`src/rtl/hci_package.sv`:
```
// Shared types and constants for the HCI memory-side bank adapters.
// Test-and-set FSM encoding, default test-and-set pattern and a width helper.
package hci_package;

    typedef enum logic {
        TS_IDLE  = 1'b0,
        TS_WRITE = 1'b1
    } hci_ts_state_e;

    // Wide enough for any practical bank word; adapters slice the low DW bits.
    localparam logic [1023:0] HCI_TS_VALUE_DEFAULT = '1;

    // Port width for optional fields: a zero-width field still needs one bit.
    function automatic int unsigned hci_max1(input int unsigned w);
        return (w > 0) ? w : 1;
    endfunction

endpackage

```
`src/rtl/hci_mem_resp_reg.sv`:
```
// Response pipeline register for a 1-cycle-latency bank: one r_valid pulse per
// granted request and the ID captured in the grant cycle.
module hci_mem_resp_reg #(
    parameter int unsigned IW = 20
) (
    input  logic          clk_i,
    input  logic          rst_ni,
    input  logic          clear_i,
    input  logic          valid_i,
    input  logic [IW-1:0] id_i,
    output logic          r_valid_o,
    output logic [IW-1:0] r_id_o
);

    logic          r_valid_d, r_valid_q;
    logic [IW-1:0] r_id_d, r_id_q;

    // The ID holds between responses; clear drops anything granted this cycle.
    always_comb begin
        r_valid_d = valid_i;
        r_id_d    = valid_i ? id_i : r_id_q;
        if (clear_i) begin
            r_valid_d = 1'b0;
            r_id_d    = '0;
        end
    end

    // NOTE: state registers use non-blocking assignments so every flop samples
    // the pre-edge value of its neighbours regardless of block ordering.
    always_ff @(posedge clk_i or negedge rst_ni) begin
        if (!rst_ni) begin
            r_valid_q <= 1'b0;
            r_id_q    <= '0;
        end else begin
            r_valid_q <= r_valid_d;
            r_id_q    <= r_id_d;
        end
    end

    assign r_valid_o = r_valid_q;
    assign r_id_o    = r_id_q;

endmodule

```
`src/rtl/hci_mem_ts_bank_adapter.sv`:
```
// Memory-side stage between one interconnect target port and a single-port
// SRAM bank, with atomic test-and-set done as read then locked all-ones write.
module hci_mem_ts_bank_adapter
    import hci_package::*;
#(
    parameter int unsigned   AWM      = 12,
    parameter int unsigned   DW       = 32,
    parameter int unsigned   BW       = 8,
    parameter int unsigned   UW       = 0,
    parameter int unsigned   IW       = 20,
    parameter logic [DW-1:0] TS_VALUE = HCI_TS_VALUE_DEFAULT[DW-1:0]
) (
    input  logic                   clk_i,
    input  logic                   rst_ni,
    input  logic                   clear_i,
    input  logic                   req_i,
    output logic                   gnt_o,
    input  logic [AWM-1:0]         add_i,
    input  logic                   wen_i,
    input  logic [DW/BW-1:0]       be_i,
    input  logic [DW-1:0]          data_i,
    input  logic [hci_max1(UW)-1:0] user_i,
    input  logic [IW-1:0]          id_i,
    input  logic                   ts_set_i,
    output logic                   r_valid_o,
    output logic [DW-1:0]          r_data_o,
    output logic [hci_max1(UW)-1:0] r_user_o,
    output logic [IW-1:0]          r_id_o,
    output logic                   sram_req_o,
    output logic                   sram_we_o,
    output logic [AWM-1:0]         sram_add_o,
    output logic [UW+DW-1:0]       sram_wdata_o,
    output logic [DW/BW-1:0]       sram_be_o,
    input  logic [UW+DW-1:0]       sram_rdata_i,
    output logic                   ts_busy_o
);

    localparam int unsigned SW = UW + DW;

    hci_ts_state_e  state_d, state_q;
    logic [AWM-1:0] ts_add_d, ts_add_q;
    logic [SW-1:0]  wdata_pass;
    logic [SW-1:0]  ts_word;

    if (UW > 0) begin : gen_user
        assign wdata_pass = {user_i, data_i};
        assign ts_word    = {{UW{1'b0}}, TS_VALUE};
        assign r_user_o   = sram_rdata_i[SW-1:DW];
    end else begin : gen_no_user
        logic unused_user;
        assign unused_user = ^user_i;
        assign wdata_pass  = data_i;
        assign ts_word     = TS_VALUE;
        assign r_user_o    = '0;
    end

    assign r_data_o = sram_rdata_i[DW-1:0];

    // NOTE: every output and next-state signal gets a default before the case
    // so no path leaves a value unassigned and no latch is inferred.
    always_comb begin
        state_d      = state_q;
        ts_add_d     = ts_add_q;
        gnt_o        = 1'b0;
        sram_req_o   = 1'b0;
        sram_we_o    = 1'b0;
        sram_add_o   = add_i;
        sram_be_o    = be_i;
        sram_wdata_o = wdata_pass;

        unique case (state_q)
            TS_IDLE: begin
                gnt_o      = 1'b1;
                sram_req_o = req_i;
                sram_we_o  = ~wen_i;
                // Only a read qualified by ts_set starts the locked write phase.
                if (req_i && wen_i && ts_set_i) begin
                    state_d  = TS_WRITE;
                    ts_add_d = add_i;
                end
            end
            TS_WRITE: begin
                // A clear in this cycle abandons the write so memory keeps its value.
                sram_req_o   = ~clear_i;
                sram_we_o    = 1'b1;
                sram_add_o   = ts_add_q;
                sram_be_o    = '1;
                sram_wdata_o = ts_word;
                state_d      = TS_IDLE;
            end
        endcase

        if (clear_i) begin
            state_d = TS_IDLE;
        end
    end

    always_ff @(posedge clk_i or negedge rst_ni) begin
        if (!rst_ni) begin
            state_q  <= TS_IDLE;
            ts_add_q <= '0;
        end else begin
            state_q  <= state_d;
            ts_add_q <= ts_add_d;
        end
    end

    assign ts_busy_o = (state_q == TS_WRITE);

    hci_mem_resp_reg #(
        .IW (IW)
    ) i_resp_reg (
        .clk_i     (clk_i),
        .rst_ni    (rst_ni),
        .clear_i   (clear_i),
        .valid_i   (req_i & gnt_o),
        .id_i      (id_i),
        .r_valid_o (r_valid_o),
        .r_id_o    (r_id_o)
    );

endmodule

```
`config.mk`:
```
export PLATFORM = ihp-sg13g2
export DESIGN_NAME = hci_mem_ts_bank_adapter
export DESIGN_NICKNAME = d
export VERILOG_FILES = /design/src/rtl/hci_package.sv /design/src/rtl/hci_mem_resp_reg.sv /design/src/rtl/hci_mem_ts_bank_adapter.sv
export SDC_FILE = /design/constraint.sdc
export NUM_CORES = 1
export LEC_CHECK = 0
export ABC_AREA = 0
export BUFFER_PORTS_ARGS = -buffer_cell sg13g2_buf_1
export CAP_MARGIN = 20
export CORE_UTILIZATION = 34
export CTS_CLUSTER_SIZE = 7
export DETAILED_ROUTE_END_ITERATION = 8
export GPL_ROUTABILITY_DRIVEN = 0
export PLACE_DENSITY_LB_ADDON = 0.1
export SYNTH_ARGS = -nofsm -noshare
export SYNTH_HDL_FRONTEND = slang
export SYNTH_SLANG_ARGS = --single-unit
```
`constraint.sdc`:
```
create_clock -name clk_i -period 1.1 [get_ports clk_i]
set_clock_uncertainty 0.2 [all_clocks]
set_input_delay 0.11 -clock clk_i [delete_from_list [all_inputs] [get_ports clk_i]]
set_output_delay 0.11 -clock clk_i [all_outputs]
set_load 0.03 [all_outputs]
```
==> impl_metrics.ini, run 1 <==
[clock_tree]
cts_buffers = 9
clockBufferDepth = 2
clk_latency_ns = 0.22
clkTransAtPathRegs_ns = 0.04
h-tree-depth = 3
cts_tree = built
cts_sinks = 34
cts_root_buf = buf_4

[placed_design]
portBuffers = 146
place.detailed.hpwl_um = 8060
dpl.cell_count = 338
dp_slack_ns = -0.0892
place_area_sq_um = 4360

[logic_synthesis]
synthCells = 210
yosysMostFrequentCell = buf_1
synth.largest_area_cell = dfrbpq_1
synth-seq-cells = 34
syn_nets = 317
synth.yosys.seq_area_share_pct = 49.9
ys_warn_count = 1
synth.avg_cell_area_sq_um = 15.9
yosys-top-cells-area = dfrbpq_1, mux2_1, or2_1
syn-cell-area_sq_um = 3340
ys_top_cells_by_count = buf_1, nand2_1, or2_1
yosys_most_used_dff = dfrbpq_1
yosysTopAreaCellShare_pct = 49.9
ys_types = 16

[sta]
setup_viol = 62
hold_viol = 0
fin_crit_sh_pct = 113
rsz0062_at_grt = true
finalMaxSlewViolations = 0
worstMarginPinSlew_ns = 0.235
fin_ws_ns = -0.145
clock.fmax_ghz = 0.803
fin_crit_ns = 1.24
drv_fanout = 0
slew_headroom_pct = 90.6

[floorplanning]
coreArea_sq_um = 9300
tap_cells = 0
die_w_um = 134
die_y_um = 134
initial_core_util_pct = 35.9
ioPinCount = 213
rows = 25
die_area_sq_um = 18000

[detailed_routing]
viasPerCell = 5.04
dr.pass1.iters = 4
finalWirelength_um = 11400
drc_errors = 0
metal3_length_um = 5350
vias = 1999
first_iter_violations = 103
wire_per_inst_um = 28.7
ant_nets = 0
dr_wl_metal4_um = 167
wl_metal2_um = 5900

[cells_and_area]
layout.nets = 500
drive_above_1_share_pct = 26.7
final_area_sq_um = 6010
antenna_cells = 0
final_cells = 397
areaGrowthSynthToFinish_pct = 80.0

[status]
violations = negative setup slack
status = finished, violations left

[setup_path]
critPathRequiredTime_ns = 0.79
r2r-start = ts_busy_o
path_max_fanout = 8
critPathCaptureType = output pin
crit_type = flip-flop to output pin
worst_r2r_path_depth = 5
startpoint_type = flip-flop
r2r_slack_ns = -0.08
arrival_ns = 0.93
reg2reg_to = ts_add_q[11]

[min_path]
hold_path_class = input pin to output pin
holdCritStartpoint = sram_rdata_i[10]
holdPathEnd = r_data_o[10]
hold_depth = 0

[global_routing]
grt-ovfl-total = 0
antenna_found_initial = 0
grt_first_pass_wirelength_um = 16400
gr-usage-all-layers_pct = 8.49
grt_pass1_vias = 2154
grt_max_degree = 9

[power]
p_sw_share_pct = 21.3
p_int_uw = 2560
combinationalPowerShare_pct = 23.8
p_clk_share_pct = 18.9
peakVddDrop_uv = 6420
p_leak_uw = 0.272
power.share.sequential_pct = 57.3
cellPowerDensity_nw_per_um2 = 540
p_switching_uw = 690

[job]
maxCapViolations = 0
-- through the flow --
step	hold slack [ns]	util, %	TNS, ns	total power [uW]
final	0.0200	64.7	-5.37	3250
after global routing	0.0202	64.7	-9.21	3380
after CTS	-0.0349	61.8	-5.63	3200
after detailed placement	0.0201	46.9	-0.666	2400
after global placement	0.0201	46.7	-0.00500	2400
after floorplan	-0.0373	-	-0.207	2270
-- state kept, by name, indices dropped and copies added (netlist names) --
register / cells
i_resp_reg.r_id_o: 20
i_resp_reg.r_valid_o: 1
ts_add_q: 12
ts_busy_o: 1
-- power by group through the flow --
stage / logic [uW] / clock network, uW / registers, uW
after floorplan: 360 / 0 / 1910
after global placement: 525 / 0 / 1880
after detailed placement: 525 / 0 / 1880
after CTS: 716 / 628 / 1860
after global routing: 826 / 681 / 1870
final: 772 / 612 / 1860
-- worst max path at each step --
stage,end,cells past startpoint,start,slack (ns)
2_1_floorplan,ts_add_q[10],5,ts_busy_o,-0.02
3_3_place_gp,sram_be_o[2],4,ts_busy_o,-0.002
3_5_place_dp,sram_wdata_o[26],5,ts_busy_o,-0.09
4_1_cts,sram_wdata_o[18],4,ts_busy_o,-0.15
5_1_grt,sram_wdata_o[23],5,ts_busy_o,-0.21
6_report,sram_wdata_o[23],5,ts_busy_o,-0.14
-- cell usage in the layout (no fill, tap or decap), drive strengths merged --
cell type,n
or2,36
dfrbpq,34
a21oi,20
buf,191
tielo,1
inv,7
mux2,24
nor2b,1
dlygate4sd3,36
nand2,42
nor3,1
nor2,2
nand2b,1
o21ai,1
-- layer usage --
layer | vias up | part of all wire, % | GRT usage, %
Metal3 | 30 | 47 | 13.9
Metal2 | 928 | 52 | 20.7
Metal5 | - | 0 | 0
Metal4 | 0 | 1.5 | 0.105
Metal1 | 1041 | - | -
-- area by class of cell --
class                           count  area [sq um]
Clock buffer                        9           131
Clock inverter                      6          32.7
Fill cell                         446          3290
Inverter                            1          18.1
Multi-Input combinational cell    128          1360
Sequential cell                    34          1670
Tie cell                            1          7.26
Timing Repair Buffer              218          2790
-- what timing repair did --
action,CTS,global route
hold endpoints to repair,36,0
pin swaps,6,14
resized for setup,125,31
setup endpoints to repair,50,74
hold buffers,36,0
setup buffers,4,5
-- critical path, stage by stage (launching register included) --
cell,delay [ns]
dfrbpq_2,0.24
buf_8,0.10
buf_8,0.08
buf_16,0.07
or2_1,0.12
buf_4,0.10
-- cells by family (layout without fill, tap and decap cells) --
| family | Yosys count | count (layout) | synth area share, % |
|---|---|---|---|
| simple gates | 83 | 83 | 20.4 |
| buf+inv | 47 | 234 | 10.8 |
| flops | 34 | 34 | 49.9 |
| mux | 24 | 24 | 13.0 |
| compound gates | 21 | 21 | 5.70 |
| other cells | 1 | 1 | 0.217 |
Power figures use the tool's default switching activity.
==> inputs of run 2 (changes only) <==
--- a/config.mk
+++ b/config.mk
@@ -8,6 +8,7 @@
 export ABC_AREA = 0
 export BUFFER_PORTS_ARGS = -buffer_cell sg13g2_buf_1
 export CAP_MARGIN = 20
+export CORE_ASPECT_RATIO = 0.9
 export CORE_UTILIZATION = 34
 export CTS_CLUSTER_SIZE = 7
 export DETAILED_ROUTE_END_ITERATION = 8
==> impl_metrics.ini, run 2 (same netlist as run 1, synthesis figures left out) <==
[power]
cellPowerDensity_nw_per_um2 = 550
p_leak_uw = 0.284
power.total_uw = 3230
peakVddDrop_uv = 4920

[global_routing]
grt_first_pass_wirelength_um = 15500
antenna_found_initial = 0
grt-ovfl-total = 0
grt_max_degree = 9
gr-usage-all-layers_pct = 7.94
grt_pass1_vias = 2187

[cells_and_area]
antenna_cells = 0
final_util_pct = 62.2
final_cell_mix = buf_1, buf_4, nand2_1
drive_above_1_share_pct = 24.1
areaGrowthSynthToFinish_pct = 75.9
largest_reg_flops = 20
layout.nets = 500
fill_cells = 470
final_common_cell = buf_1

[sta]
fin_ws_ns = -0.0909
clock.fmax_ghz = 0.840
whs_ns = 0.0200
fin_crit_ns = 1.19
finalMaxSlewViolations = 0
setup_viol = 58
rsz0062_at_grt = true
fin_crit_sh_pct = 108
slew_headroom_pct = 93.3
worstMarginPinSlew_ns = 0.168
drv_fanout = 0
hold_viol = 0
setup_tns_ns = -1.70

[setup_path]
cp_slowest_stage_delay_ns = 0.21
critPathRequiredTime_ns = 0.79
crit_family = buffers and inverters
path_depth = 5
path_cells = buf_8, buf_16, buf_1, or2_1, buf_4
worst_r2r_path_depth = 5
critPathCaptureType = output pin
r2r-start = ts_busy_o
crit_start = ts_busy_o
critPathBufInv = 4
crit_slowest_cell = dfrbpq_2
startpoint_type = flip-flop
arrival_ns = 0.88
crit_type = flip-flop to output pin
path_max_fanout = 7

[detailed_routing]
ant_nets = 0
dr.pass1.iters = 4
vias = 2034
viasPerCell = 5.11
finalWirelength_um = 10700
first_iter_violations = 72
wire_per_inst_um = 27.0
drc_errors = 0

[floorplanning]
initial_core_util_pct = 35.3
coreArea_sq_um = 9450
die_area_sq_um = 18000
die_y_um = 129
ioPinCount = 213
rows = 24
die_w_um = 139
tap_cells = 0

[job]
maxCapViolations = 0

[clock_tree]
clk_latency_ns = 0.21
h-tree-depth = 3
cts_root_buf = buf_4
cts_buffers = 9
clkTransAtPathRegs_ns = 0.04
clockBufferDepth = 2
cts_tree = built
cts_sinks = 34

[min_path]
hold_depth = 0
holdCritStartpoint = sram_rdata_i[9]
hold_path_class = input pin to output pin

[status]
violations = negative setup slack
status = finished, violations left

[placed_design]
place.detailed.hpwl_um = 7780
portBuffers = 146
## run 2: changes by cell type in the layout (fill, tap and decap cells not counted), sizes merged
| cell | delta |
|---|---|
| dlygate4sd3 | -1 |
| buf | +2 |
## run 2: where the power goes
group,switching [uW],internal (uW)
logic,347,405
clock network,294,326
registers,37.3,1820
total,678,2550
## run 2: final cells by class
cell class	count	area (sq um)	area share (%)
Timing Repair Buffer	218	2690	45.8
Sequential cell	34	1670	28.4
Multi-Input combinational cell	128	1330	22.6
Clock buffer	10	138	2.35
Clock inverter	6	32.7	0.556
Inverter	1	7.26	0.124
Tie cell	1	7.26	0.124
## run 2: per-layer routing
metal | global-route usage (%) | routed length (um) | vias up
Metal4 | 0.837 | 459 | 0
Metal1 | - | - | 1038
Metal2 | 20.7 | 6030 | 928
Metal3 | 11.6 | 4230 | 68
Metal5 | 0 | 0 | -
## run 2: worst reg2reg max path, stage by stage (launching register included)
cell      delay, ns
dfrbpq_2       0.21
nand2b_2       0.13
buf_2          0.09
nor2_2         0.09
buf_8          0.12
mux2_1         0.16
## run 2: repair_timing
item                                   in CTS  in global routing
hold buffers                               35                  0
endpoints found under the hold margin      37                  0
setup buffers                               3                  4
setup endpoints to repair                  50                 77
pin swaps                                   2                 11
resized for setup                         106                 39
## run 2: worst paths after layout
path                                          to  slack, ns
max in group asynchronous           ts_add_q[11]       0.13
max reg2reg                          ts_add_q[7]      -0.02
min in group asynchronous   i_resp_reg.r_id_o[7]       0.35
max                                 sram_be_o[1]      -0.09
min reg2reg                i_resp_reg.r_id_o[10]       0.10
min                                  r_data_o[9]       0.02
## run 2: stage by stage
stage / instances / cell area, sq um / worst slack (ns)
global route: 398 / 5880 / -0.161
detailed placement: 340 / 4370 / 0.0258
global placement: 340 / 4370 / 0.0253
finish: 398 / 5880 / -0.0909
CTS: 394 / 5560 / -0.0832
floorplan: 210 / 3360 / -0.0199
==> inputs of run 3 (changes only) <==
--- a/config.mk
+++ b/config.mk
@@ -9,11 +9,12 @@
 export BUFFER_PORTS_ARGS = -buffer_cell sg13g2_buf_1
 export CAP_MARGIN = 20
 export CORE_ASPECT_RATIO = 0.9
-export CORE_UTILIZATION = 34
+export CORE_UTILIZATION = 38
 export CTS_CLUSTER_SIZE = 7
 export DETAILED_ROUTE_END_ITERATION = 8
 export GPL_ROUTABILITY_DRIVEN = 0
 export PLACE_DENSITY_LB_ADDON = 0.1
+export SKIP_LAST_GASP = 1
 export SYNTH_ARGS = -nofsm -noshare
 export SYNTH_HDL_FRONTEND = slang
 export SYNTH_SLANG_ARGS = --single-unit
==> constraint.sdc (replaced) <==
create_clock -name clk_i -period 1.26 [get_ports clk_i]
set_clock_uncertainty 0.2 [all_clocks]
set_input_delay 0.126 -clock clk_i [delete_from_list [all_inputs] [get_ports clk_i]]
set_output_delay 0.126 -clock clk_i [all_outputs]
set_load 0.03 [all_outputs]
==> impl_metrics.ini, run 3 (same netlist as run 1, synthesis figures left out) <==
[detailed_routing]
first_iter_violations = 108
drc_errors = 0
finalWirelength_um = 10400
ant_nets = 0
vias = 2029
wire_per_inst_um = 26.4
viasPerCell = 5.14
dr.pass1.iters = 6

[clock_tree]
cts_sinks = 34
cts_tree = built
clockBufferDepth = 2
h-tree-depth = 3
clk_latency_ns = 0.22
cts_root_buf = buf_4
cts_buffers = 9
clkTransAtPathRegs_ns = 0.04

[sta]
fin_crit_ns = 1.23
finalMaxSlewViolations = 0
clock.fmax_ghz = 0.810
fin_ws_ns = 0.0250
setup_tns_ns = 0
fin_crit_sh_pct = 98.0
hold_viol = 0
setup_viol = 0
rsz0062_at_grt = true
worstMarginPinSlew_ns = 0.213
slew_headroom_pct = 91.5
drv_fanout = 0

[floorplanning]
coreArea_sq_um = 8550
initial_core_util_pct = 39.0
tap_cells = 0
ioPinCount = 213
die_w_um = 134
die_y_um = 124
die_area_sq_um = 16600
rows = 23

[power]
peakVddDrop_uv = 5450
combinationalPowerShare_pct = 21.0
cellPowerDensity_nw_per_um2 = 502
p_int_uw = 2150
p_leak_uw = 0.237
p_clk_share_pct = 19.6
p_switching_uw = 582
power.share.sequential_pct = 59.4
p_sw_share_pct = 21.3

[cells_and_area]
areaGrowthSynthToFinish_pct = 63.1
antenna_cells = 0
final_common_cell = buf_1
final_cell_mix = buf_1, nand2_1, or2_1, dlygate4sd3_1, dfrbpq_1
largest_reg_flops = 20
fill_cells = 455
drive_above_1_share_pct = 14.9
layout.nets = 498

[placed_design]
portBuffers = 146
dp_slack_ns = 0.0183
place.detailed.hpwl_um = 7660

[global_routing]
grt_first_pass_wirelength_um = 15400
grt-ovfl-total = 0
grt_pass1_vias = 2055
grt_max_degree = 9
antenna_found_initial = 0
gr-usage-all-layers_pct = 8.45

[min_path]
hold_path_class = input pin to flip-flop

[setup_path]
critPathRequiredTime_ns = 0.93
path_max_fanout = 6
critPathBufInv = 4
startpoint_type = flip-flop
critPathCaptureType = output pin
arrival_ns = 0.91
crit_slowest_cell = dfrbpq_2
crit_type = flip-flop to output pin
cp_slowest_stage_delay_ns = 0.23
crit_family = buffers and inverters
path_cells = buf_8, buf_1, inv_2, o21ai_1, buf_2

[job]
maxCapViolations = 0

[status]
status = finished, final reports clean
==> run 3: worst paths after layout <==
kind	end	startpoint	slack (ns)	cells after the start
worst max-delay path	sram_req_o	ts_busy_o	0.03	5
max in group asynchronous	i_resp_reg.r_valid_o	rst_ni	0.23	4
worst min register to register	i_resp_reg.r_id_o[9]	i_resp_reg.r_id_o[9]	0.10	2
worst max register to register	i_resp_reg.r_id_o[4]	ts_busy_o	0.13	5
min in group asynchronous	i_resp_reg.r_id_o[18]	rst_ni	0.34	3
worst min-delay path	ts_busy_o	req_i	0.003	4
==> run 3: per-stage QoR <==
step / instances / utilization, % / hold WS, ns / power [uW] / cell area [sq um]
3_5_place_dp: 337 / 50.1 / 0.0521 / 2090 / 4290
3_3_place_gp: 337 / 50.1 / 0.0521 / 2080 / 4290
4_1_cts: 388 / 60.8 / 0.0427 / 2720 / 5210
6_report: 395 / 63.7 / 0.00284 / 2730 / 5450
2_1_floorplan: 210 / - / -0.0213 / 1980 / 3340
5_1_grt: 395 / 63.7 / 0.00766 / 2850 / 5450
==> run 3: power by group through the flow <==
stage	Clock, uW	Combinational [uW]	Sequential [uW]
2_1_floorplan	0	312	1670
3_3_place_gp	0	449	1630
3_5_place_dp	0	450	1640
4_1_cts	552	548	1620
5_1_grt	596	617	1630
6_report	536	575	1620
==> run 3: final cells by class <==
type                    count  area, sq um  area share, %
tie cells                   1         7.26          0.133
clock inverters             6         32.7          0.599
flip-flops and latches     34         1670           30.6
multi-input cells         128         1310           24.1
repair buffers            216         2290           42.1
inverters                   1         7.26          0.133
clock buffers               9          131           2.40
==> run 3: repair_timing <==
action / in CTS / in global routing
setup buffers: 0 / 8
pin swaps: 0 / 3
endpoints found under the hold margin: 38 / 0
setup endpoints to repair: 40 / 47
hold buffers: 36 / 0
gates resized for setup: 50 / 24
cloned: 0 / 0
==> run 3: per-layer routing <==
metal	vias up	wire (um)	track usage (%)
Metal5	-	28	0
Metal1	1032	-	-
Metal4	12	385	1.11
Metal2	920	6410	22.8
Metal3	65	3620	11.3
==> run 3: worst register-to-register path, stage by stage (launching register included) <==
cell      delay (ns)
dfrbpq_2        0.23
nand2b_2        0.11
buf_4           0.12
buf_1           0.18
nand2_1         0.09
a21oi_1         0.08
